`config.mk`:
```
export PLATFORM = asap7
export DESIGN_NAME = trace_nibble_framer_flat
export DESIGN_NICKNAME = d
export VERILOG_FILES = /design/src/rtl/trace_nibble_framer_if.sv /design/src/rtl/trace_nibble_framer.sv /design/src/flat_wrapper.sv
export SDC_FILE = /design/constraint.sdc
export NUM_CORES = 1
export LEC_CHECK = 0
export BUFFER_PORTS_ARGS = -buffer_cell BUFx2_ASAP7_75t_R
export CAP_MARGIN = 20
export CORE_MARGIN = 1
export CORE_UTILIZATION = 45
export CORNER = TC
export CTS_BUF_LIST = BUFx16f_ASAP7_75t_R
export DETAILED_ROUTE_END_ITERATION = 10
export PLACE_DENSITY = 0.76
export SYNTH_ARGS = -nofsm -noshare
export SYNTH_HDL_FRONTEND = slang
export SYNTH_SLANG_ARGS = --single-unit
```
`constraint.sdc`:
```
# times in ps, capacitances in fF
create_clock -name target_clk -period 430 [get_ports target_clk]
set_input_delay 43 -clock target_clk [delete_from_list [all_inputs] [get_ports target_clk]]
set_output_delay 43 -clock target_clk [all_outputs]
set_load 5 [all_outputs]
```
`src/rtl/trace_nibble_framer_if.sv`:
```
`default_nettype none
// ============================================================================
//  Module      : trace_nibble_framer_if
//  Description : Bundle between the 4-bit trace pins and the nibble framer.
//                Carries the raw trace nibble and capture enable in, and the
//                framed byte stream plus sync status out.
//  Revision    : 1.0 - initial release
// ============================================================================
interface trace_nibble_framer_if;

  logic [3:0] trace_data;
  logic       capture_en;
  logic [7:0] byte_out;
  logic       byte_valid;
  logic       frame_start;
  logic       synced;
  logic       sync_err;
  logic [7:0] sync_err_count;

  // Trace side: drives the pins and enable, observes the framed stream.
  modport master (
    output trace_data,
    output capture_en,
    input  byte_out,
    input  byte_valid,
    input  frame_start,
    input  synced,
    input  sync_err,
    input  sync_err_count
  );

  // Framer side: samples the pins and produces the framed stream.
  modport slave (
    input  trace_data,
    input  capture_en,
    output byte_out,
    output byte_valid,
    output frame_start,
    output synced,
    output sync_err,
    output sync_err_count
  );

endinterface
`default_nettype wire

```
`src/rtl/trace_nibble_framer.sv`:
```
`default_nettype none
// ============================================================================
//  Module      : trace_nibble_framer
//  Description : Trace-port capture front end. Hunts for the TPIU full-sync
//                pattern on the 4-bit trace port, locks nibble/byte phase,
//                assembles bytes, strips full-sync packets and emits a byte
//                stream with frame-start markers.
//  Revision    : 1.0 - initial release
// ============================================================================
module trace_nibble_framer #(
  parameter int pFRAME_BYTES = 16
) (
  input  logic                 target_clk,
  input  logic                 reset,
  trace_nibble_framer_if.slave bus
);

  // Frame index width; a single-byte frame still needs a 1-bit counter.
  localparam int               IDX_W      = (pFRAME_BYTES > 1) ? $clog2(pFRAME_BYTES) : 1;
  localparam logic [IDX_W-1:0] IDX_LAST   = IDX_W'(pFRAME_BYTES - 1);
  localparam logic [31:0]      FULL_SYNC  = 32'h7FFF_FFFF;
  localparam int               PIPE_DEPTH = 4;

  typedef enum logic [0:0] {
    ST_HUNT   = 1'b0,
    ST_SYNCED = 1'b1
  } state_t;

  // Input sample and nibble history. Only history bits [31:4] are ever
  // compared (the current sample supplies the newest nibble), so the oldest
  // nibble of the 32-bit window is not stored.
  logic [3:0]  nib_q;
  logic [31:4] sr_q;
  logic        sync_match;

  // Framing state.
  state_t      state_q, state_d;
  logic        phase_q, phase_d;       // 1: nib_q holds a high nibble
  logic [3:0]  low_q, low_d;           // low nibble awaiting its partner

  // Four-deep byte pipeline. Deep enough to hold the first three bytes of a
  // full sync so they can be squashed once the closing 7F identifies it.
  logic [PIPE_DEPTH-1:0][7:0] pipe_data_q, pipe_data_d;
  logic [PIPE_DEPTH-1:0]      pipe_vld_q,  pipe_vld_d;

  // Output side.
  logic [IDX_W-1:0] idx_q, idx_d;
  logic [7:0]       byte_out_q, byte_out_d;
  logic             byte_valid_q, byte_valid_d;
  logic             frame_start_q, frame_start_d;
  logic             sync_err_q, sync_err_d;
  logic [7:0]       err_cnt_q, err_cnt_d;

  // Sample the trace pins every cycle and shift the nibble history.
  always_ff @(posedge target_clk or negedge reset) begin
    if (!reset) begin
      nib_q <= '0;
      sr_q  <= '0;
    end else begin
      nib_q <= bus.trace_data;
      sr_q  <= {nib_q, sr_q[31:8]};
    end
  end

  // Newest nibble on top: F,F,F,F,F,F,F,7 in arrival order.
  assign sync_match = ({nib_q, sr_q[31:4]} == FULL_SYNC);

  // Framing state and pipeline registers.
  always_ff @(posedge target_clk or negedge reset) begin
    if (!reset) begin
      state_q       <= ST_HUNT;
      phase_q       <= 1'b0;
      low_q         <= '0;
      pipe_data_q   <= '0;
      pipe_vld_q    <= '0;
      idx_q         <= '0;
      byte_out_q    <= '0;
      byte_valid_q  <= 1'b0;
      frame_start_q <= 1'b0;
      sync_err_q    <= 1'b0;
      err_cnt_q     <= '0;
    end else begin
      state_q       <= state_d;
      phase_q       <= phase_d;
      low_q         <= low_d;
      pipe_data_q   <= pipe_data_d;
      pipe_vld_q    <= pipe_vld_d;
      idx_q         <= idx_d;
      byte_out_q    <= byte_out_d;
      byte_valid_q  <= byte_valid_d;
      frame_start_q <= frame_start_d;
      sync_err_q    <= sync_err_d;
      err_cnt_q     <= err_cnt_d;
    end
  end

  // Next-state: sync hunting, byte assembly, sync stripping and emission.
  always_comb begin
    state_d       = state_q;
    phase_d       = phase_q;
    low_d         = low_q;
    pipe_data_d   = pipe_data_q;
    pipe_vld_d    = pipe_vld_q;
    idx_d         = idx_q;
    byte_out_d    = byte_out_q;
    byte_valid_d  = 1'b0;
    frame_start_d = 1'b0;
    sync_err_d    = 1'b0;
    err_cnt_d     = err_cnt_q;

    unique case (state_q)
      ST_HUNT: begin
        pipe_vld_d = '0;
        if (bus.capture_en && sync_match) begin
          // The 7 just seen closes the sync, so the next nibble is a low one.
          state_d = ST_SYNCED;
          phase_d = 1'b0;
          idx_d   = '0;
        end
      end

      ST_SYNCED: begin
        if (!bus.capture_en) begin
          state_d    = ST_HUNT;
          pipe_vld_d = '0;
        end else if (!phase_q) begin
          phase_d = 1'b1;
          low_d   = nib_q;
          if (sync_match) begin
            // Sync ended on a low-nibble slot: our phase was wrong. Drop
            // everything in flight and realign on the sync just seen.
            sync_err_d = 1'b1;
            if (err_cnt_q != 8'hFF) begin
              err_cnt_d = err_cnt_q + 8'd1;
            end
            pipe_vld_d = '0;
            phase_d    = 1'b0;
            idx_d      = '0;
          end
        end else begin
          // High nibble: a byte completes and the pipeline advances.
          phase_d = 1'b0;
          if (pipe_vld_q[PIPE_DEPTH-1]) begin
            byte_valid_d  = 1'b1;
            byte_out_d    = pipe_data_q[PIPE_DEPTH-1];
            frame_start_d = (idx_q == '0);
            idx_d         = (idx_q == IDX_LAST) ? '0 : idx_q + 1'b1;
          end
          pipe_data_d = {pipe_data_q[PIPE_DEPTH-2:0], {nib_q, low_q}};
          pipe_vld_d  = {pipe_vld_q[PIPE_DEPTH-2:0], 1'b1};
          if (sync_match) begin
            // Aligned sync: the completing 7F and the three FF bytes behind
            // it all vanish; the byte leaving stage 3 is real data and is
            // still emitted above. The next emitted byte starts a frame.
            pipe_vld_d = '0;
            idx_d      = '0;
          end
        end
      end

      default: begin
        state_d    = ST_HUNT;
        pipe_vld_d = '0;
      end
    endcase
  end

  assign bus.byte_out       = byte_out_q;
  assign bus.byte_valid     = byte_valid_q;
  assign bus.frame_start    = frame_start_q;
  assign bus.synced         = (state_q == ST_SYNCED);
  assign bus.sync_err       = sync_err_q;
  assign bus.sync_err_count = err_cnt_q;

endmodule
`default_nettype wire

```
`src/flat_wrapper.sv`:
```
// flat-port wrapper written by rule: the top's interface ports become plain ports
module trace_nibble_framer_flat 
#(
  parameter int pFRAME_BYTES = 16
)
  (target_clk, reset, bus_trace_data, bus_capture_en, bus_byte_out, bus_byte_valid, bus_frame_start, bus_synced, bus_sync_err, bus_sync_err_count);
  trace_nibble_framer_if bus_i ();
  input  logic target_clk;
  input  logic reset;
  input wire logic [$bits(bus_i.trace_data)-1:0] bus_trace_data;
  input wire logic [$bits(bus_i.capture_en)-1:0] bus_capture_en;
  output wire logic [$bits(bus_i.byte_out)-1:0] bus_byte_out;
  output wire logic [$bits(bus_i.byte_valid)-1:0] bus_byte_valid;
  output wire logic [$bits(bus_i.frame_start)-1:0] bus_frame_start;
  output wire logic [$bits(bus_i.synced)-1:0] bus_synced;
  output wire logic [$bits(bus_i.sync_err)-1:0] bus_sync_err;
  output wire logic [$bits(bus_i.sync_err_count)-1:0] bus_sync_err_count;
  assign bus_i.trace_data = bus_trace_data;
  assign bus_i.capture_en = bus_capture_en;
  assign bus_byte_out = bus_i.byte_out;
  assign bus_byte_valid = bus_i.byte_valid;
  assign bus_frame_start = bus_i.frame_start;
  assign bus_synced = bus_i.synced;
  assign bus_sync_err = bus_i.sync_err;
  assign bus_sync_err_count = bus_i.sync_err_count;
  trace_nibble_framer #(.pFRAME_BYTES(pFRAME_BYTES)) u_core (.target_clk(target_clk), .reset(reset), .bus(bus_i));
endmodule
```
==> impl_metrics.csv, run 1 <==
group,metric,value,unit
pwr,p_leak,0.0444,µW
grt,first_global_vias,2985,
setup_path,crit_top_cell,"OR4x1",
synthesis,synth_top_area_share,65.9,%
floorplanning,dieWidth,13.1,µm
floorplanning,die_h,13.1,µm
pwr,power_density,7500,mW/mm²
setup_path,crit_family,"simple AND/OR/NAND/NOR gates",
placement,placedInstanceArea,63.7,µm²
synthesis,synth_seq_cells,97,
clocking,cts_tree,"built",
final_layout,n_fill_cell,574,
clocking,numClockSinks,97,
synthesis,ys_top_cells_by_count,"DFFASRHQNx1, INVx1, AOI21x1",
flow_run,max-cap-violations,0,
setup_path,worstSetupStartpointType,"register",
synthesis,synth_area_leaders,"DFFASRHQNx1, AOI21x1, AND3x1",
synthesis,async_flop_share,100,%
clocking,cts.clk_slew.worst_paths,12,ps
placement,dp_hpwl,561,µm
setup_path,endpoint_kind,"register",
outcome,status,"complete, no violations",
grt,grt.total_usage,6.22,%
timing,hold_viol,0,
clocking,cts.path.max_buffers,2,
route,avgRoutedWirePerCell,1.55,µm
setup_path,critPathMaxFanout,16,
clocking,clk_latency,48,ps
synthesis,synthesis.area,55.8,µm²
setup_path,slowest_stage,"OR4x2",
route,via_per_inst,5.95,
timing,fin_setup_tns,0,ps
hold_path,min_path_type,"input port to register",
synthesis,ys_seq_area_share,65.9,%
timing,worstMarginPinSlew,162,ps
synthesis,synthCells,316,
clocking,h-tree-depth,3,
final_layout,drive_gt1_share,18.8,%
floorplanning,dieArea,173,µm²
timing,setup_viol,0,
clocking,root_buffer,"BUFx16f",
placement,port_buffers,26,
floorplanning,row_count,40,
grt,grt_pass1_wl,1420,µm
setup_path,timing.critical_path.buf_inv,0,
timing,fin_ws,99.0,ps
clocking,cts_buffers,9,
synthesis,yosysMostFrequentCell,"DFFASRHQNx1",
synthesis,yosysWarnings,1,
timing,rsz0062_at_grt,"false",
placement,dp_slack,105,ps
synthesis,yosysUniqueCellTypes,28,
final_layout,diodes,0,
final_layout,final_cell_area,67.3,µm²
route,dr.pass1.iters,3,
setup_path,cp.arrival,359,ps
floorplanning,core-area,120,µm²
timing,min_period_over_period,77.0,%
floorplanning,pin_count,27,
route,drc_errors,0,
setup_path,max_stage_delay,74,ps
route,num_vias,3143,
route,wirelength,820,µm
pwr,vdd_drop_max,0.00446,V
final_layout,area_delta_synth_final,20.5,%
floorplanning,start_util,46.7,%
timing,drv_slew,0,
synthesis,synth_ff_type,"DFFASRHQNx1",
timing,period_needed,331,ps
synthesis,synth_top_area_cell,"DFFASRHQNx1",
grt,grt_max_degree,51,
setup_path,cp.required,458,ps
setup_path,cp_cell_sequence,"OR4x1, OR5x1, OR4x2, OR4x1, XNOR2x2",
route,drt_iter0_markers,131,
timing,finClkSkew,3.79,ps
timing,fmax,3.02,GHz
route,drtAntennaViolNets,0,
synthesis,synth_area_per_cell,0.177,µm²
placement,gp_congestion,0.530,
timing,max_slew_margin,49.3,%
final_layout,nets,451,
grt,grt.overflow.total,0,
setup_path,crit_type,"register to register",
-- final timing paths --
check                                           from  depth (start not counted)                                       end  slack, ps
max                        u_core.sr_q[24]$_DFF_PN0_                          5  u_core.bus.sync_err_count[1]$_DFFE_PN0P_         99
min                                bus_trace_data[0]                          2                 u_core.nib_q[0]$_DFF_PN0_         14
max reg2reg                u_core.sr_q[24]$_DFF_PN0_                          5  u_core.bus.sync_err_count[1]$_DFFE_PN0P_         99
min reg2reg                 u_core.sr_q[9]$_DFF_PN0_                          1                  u_core.sr_q[5]$_DFF_PN0_         49
max in group asynchronous                      reset                          2                 u_core.sr_q[11]$_DFF_PN0_        307
min in group asynchronous                      reset                          1          u_core.pipe_vld_q[1]$_DFFE_PN0P_         17
-- where the power goes --
| group | switching [µW] | internal (µW) | leakage (µW) |
|---|---|---|---|
| logic | 20.3 | 9.06 | 0.0219 |
| registers | 7.56 | 216 | 0.0175 |
| clock network | 104 | 149 | 0.00506 |
-- registers in the layout, summed over array words and instances, names as in the netlist --
name	count
u_core.bus.byte_out	8
u_core.bus.byte_valid	1
u_core.bus.frame_start	1
u_core.bus.sync_err	1
u_core.bus.sync_err_count	8
u_core.bus.synced	1
u_core.idx_q	4
u_core.low_q	4
u_core.nib_q	4
u_core.phase_q	1
u_core.pipe_data_q	32
u_core.pipe_vld_q	4
u_core.sr_q	28
-- metal layers --
| metal | global-route usage [%] | vias to the layer above | routed length (µm) |
|---|---|---|---|
| M4 | 1.94 | 23 | 66 |
| M5 | 2.52 | 0 | 21 |
| M7 | 0 | - | 0 |
| M2 | 14.8 | 1789 | 320 |
| M3 | 11.6 | 143 | 411 |
| M6 | 0 | 0 | 0 |
| M1 | - | 1188 | - |
-- layout by cell type, fill, tap and decap left out --
cell type and count:
OR2x2 3, OAI22x1 1, DFFASRHQNx1 97, INVx5 1
INVx4 1, OR4x2 1, AND3x1 30, OR4x1 8
XOR2x2 1, AOI21x1 31, XNOR2x2 3, BUFx6f 1
AO32x1 1, OR5x1 8, AND5x1 1, NOR3x1 2
NOR2x2 1, BUFx2 29, INVx1 55, NAND2x2 1
OA21x2 19, AO21x1 4, BUFx3 5, INVx2 3
NAND2x1 20, OR3x1 3, OA211x2 4, TIEHIx1 97
INVx3 1, AND2x2 1, AND4x1 2, NOR2x1 3
XNOR2x1 1, BUFx16f 9
-- final cells by class --
class,instances,area [µm²],share of cell area [%]
sequential,97,36.8,54.7
multi-input combinational,149,15.5,23.0
tie,97,4.24,6.31
clock buffer,9,2.89,4.29
timing repair buffer,35,2.70,4.01
inverter,55,2.41,3.58
tap,80,2.33,3.47
clock inverter,6,0.437,0.650
-- metrics by stage --
| stage | hold WS [ps] | util [%] | power [µW] | instances |
|---|---|---|---|---|
| CTS | 12.3 | 56.3 | 506 | 528 |
| global route | 11.4 | 56.3 | 518 | 528 |
| finish | 13.9 | 56.3 | 505 | 528 |
| floorplan | 21.8 | - | 246 | 412 |
| global placement | 48.5 | 53.2 | 255 | 509 |
| detailed placement | 48.5 | 53.2 | 256 | 509 |
-- cells by family after synthesis --
| family | Yosys count | synth area share (%) |
|---|---|---|
| buffers and inverters | 69 | 6.27 |
| XOR/XNOR | 5 | 1.46 |
| AND/OR/NAND/NOR | 84 | 14.4 |
| flip-flops | 97 | 65.9 |
| AO/OA/AOI/OAI | 60 | 11.9 |
| other | 1 | 0.0784 |
-- timing repair --
action	4_1_cts	5_1_grt
gates resized for setup	0	0
hold buffers	4	0
hold endpoints to repair	4	0
setup buffers	0	0
Power figures use the tool's default switching activity.
==> run 2, diff against run 1 <==
Clock period 430 ps to 335 ps, I/O delays scaled along.
==> run 2 against run 1 <==
Compared with the run above: fmax rose by 2.9%; clock skew rose by 0.13 ps; highest routed layer unchanged; setup slack got worse by 86 ps; hold slack got worse by 10 ps; critical path type unchanged; first-iteration DRC count rose by 12%; critical endpoint unchanged; largest cell class unchanged; die area did not move; global-route usage fell by 0.27 points; non-clock buffer count rose by 2; register-to-register slack got worse by 86 ps; final cell count rose by 0.57%.
==> impl_metrics.csv, run 2 (same netlist as run 1, synthesis figures left out) <==
group,metric,value,unit
outcome,status,"complete, no violations",
pwr,combPwrFrac,5.8,%
floorplanning,row_count,40,
final_layout,multiInputGateArea,15.5,µm²
clocking,h-tree-depth,3,
setup_path,crit_top_cell,"OR4x1",
grt,grt.total_usage,5.95,%
floorplanning,dieWidth,13.1,µm
timing,drv_slew,0,
final_layout,post-route-util,56.7,%
final_layout,drive_gt1_share,19.1,%
timing,fin_setup_tns,0,ps
route,wirelength,783,µm
clocking,clk_latency,48,ps
timing,fmax,3.11,GHz
timing,setup_viol,0,
hold_path,holdPathStages,2,
setup_path,cp.required,363,ps
grt,grt_max_degree,52,
setup_path,crit_family,"simple AND/OR/NAND/NOR gates",
floorplanning,pin_count,27,
pwr,clockPowerShare,50.5,%
flow_run,max-cap-violations,0,
clocking,numClockSinks,97,
final_layout,layout_common_cells,"DFFASRHQNx1, TIEHIx1, INVx1",
setup_path,critPathMaxFanout,13,
placement,port_buffers,26,
pwr,p_int,482,µW
pwr,power_density,9660,mW/mm²
timing,worstMarginPinSlew,139,ps
route,avgRoutedWirePerCell,1.47,µm
final_layout,largest_registers,"u_core.pipe_data_q (32), u_core.sr_q (28)",
pwr,vdd_drop_max,0.00691,V
placement,gp_congestion,0.522,
floorplanning,start_util,46.7,%
grt,grt_pass1_wl,1370,µm
hold_path,min_path_type,"input port to register",
pwr,pwr-share-seq,43.7,%
clocking,root_buffer,"BUFx16f",
timing,period_needed,322,ps
hold_path,min_from,"bus_trace_data[0]",
final_layout,finalNonFillerCells,531,
setup_path,cp.arrival,350,ps
final_layout,nets,453,
route,wl_m2,306,µm
route,drc_errors,0,
final_layout,largest_reg_flops,32,
route,via_per_inst,5.97,
timing,hold_viol,0,
route,wl_m4,68,µm
route,dr_wl_m3,387,µm
floorplanning,core-area,120,µm²
setup_path,cp_cell_sequence,"OR4x1, OR5x1, OR4x2, OR4x1, XNOR2x2",
timing,max_slew_margin,56.6,%
pwr,report.power.total,655,µW
pwr,p_sw_share,26.5,%
placement,dp_hpwl,540,µm
setup_path,worst_r2r_path_depth,5,
setup_path,endpoint_kind,"register",
final_layout,area_delta_synth_final,21.5,%
pwr,netSwitchingPower,174,µW
final_layout,regArea,36.8,µm²
clocking,cts_buffers,9,
final_layout,diodes,0,
clocking,cts.path.max_buffers,2,
setup_path,max_stage_delay,70,ps
route,drtAntennaViolNets,0,
timing,rsz0062_at_grt,"false",
clocking,cts_tree,"built",
pwr,p_leak,0.0451,µW
setup_path,r2r_slack,13,ps
setup_path,slowest_stage,"OR4x2",
clocking,cts_resized,0,
setup_path,timing.critical_path.buf_inv,0,
setup_path,worstSetupStartpointType,"register",
hold_path,hold_end,"u_core.nib_q[0]$_DFF_PN0_",
route,num_vias,3171,
route,dr.pass1.iters,3,
placement,dp.cells,511,
grt,first_global_vias,2996,
setup_path,r2r_start,"u_core.sr_q[24]$_DFF_PN0_",
setup_path,crit_type,"register to register",
floorplanning,die_h,13.1,µm
timing,finClkSkew,3.92,ps
route,drt_iter0_markers,147,
final_layout,n_fill_cell,557,
timing,min_period_over_period,96.0,%
grt,grt.overflow.total,0,
final_layout,largest-register,"u_core.pipe_data_q",
clocking,cts.clk_slew.worst_paths,12,ps
setup_path,reg2reg_to,"u_core.bus.sync_err_count[1]$_DFFE_PN0P_",
floorplanning,dieArea,173,µm²
==> run 2: final cells by class <==
type	count	share of cell area, %
clock inverters	7	1.12
well taps	80	3.44
clock buffers	9	4.26
tie cells	97	6.26
repair buffers	37	4.32
multi-input cells	149	22.9
inverters	55	3.55
flip-flops and latches	97	54.2
==> run 2: metal layers <==
metal	GRT usage [%]	part of all wire [%]
M2	14.3	39
M5	2.14	2.6
M6	0	0
M4	1.81	8.7
M3	11.2	49
M7	0	0
==> run 2: timing repair <==
action	in CTS	in global routing
hold buffers	4	0
setup buffers	0	0
hold endpoints to repair	4	0
==> run 2: worst max path at each step <==
stage                                    from                                  endpoint  slack, ps  cells after the start
finish              u_core.sr_q[24]$_DFF_PN0_  u_core.bus.sync_err_count[1]$_DFFE_PN0P_         13                      5
detailed placement  u_core.sr_q[24]$_DFF_PN0_  u_core.bus.sync_err_count[2]$_DFFE_PN0P_         15                      5
global route        u_core.sr_q[24]$_DFF_PN0_  u_core.bus.sync_err_count[1]$_DFFE_PN0P_          5                      5
CTS                 u_core.sr_q[24]$_DFF_PN0_  u_core.bus.sync_err_count[1]$_DFFE_PN0P_         16                      5
floorplan           u_core.sr_q[13]$_DFF_PN0_  u_core.bus.sync_err_count[6]$_DFFE_PN0P_         41                      6
global placement    u_core.sr_q[16]$_DFF_PN0_  u_core.bus.sync_err_count[1]$_DFFE_PN0P_         22                      5
==> run 2: through the flow <==
stage	setup slack, ps	cell area, µm²	hold slack (ps)
final	13.3	67.8	3.91
after CTS	15.6	67.8	3.33
after global placement	22.1	63.9	39.0
after detailed placement	15.3	63.9	39.0
after global routing	5.02	67.8	2.39
after floorplan	40.6	60.0	12.3
==> run 2: worst reg2reg max path, stage by stage (launching register included) <==
cell and delay (ps):
DFFASRHQNx1 61, OR4x1 40, OR5x1 47, OR4x2 70, OR4x1 53, XNOR2x2 31
==> run 2: power groups by stage <==
stage          Combinational [µW]  Sequential [µW]  Clock [µW]
2_1_floorplan                27.0              289           0
3_3_place_gp                 36.4              291           0
3_5_place_dp                 36.8              291           0
4_1_cts                      37.6              286         334
5_1_grt                      40.8              287         345
6_report                     37.8              286         331
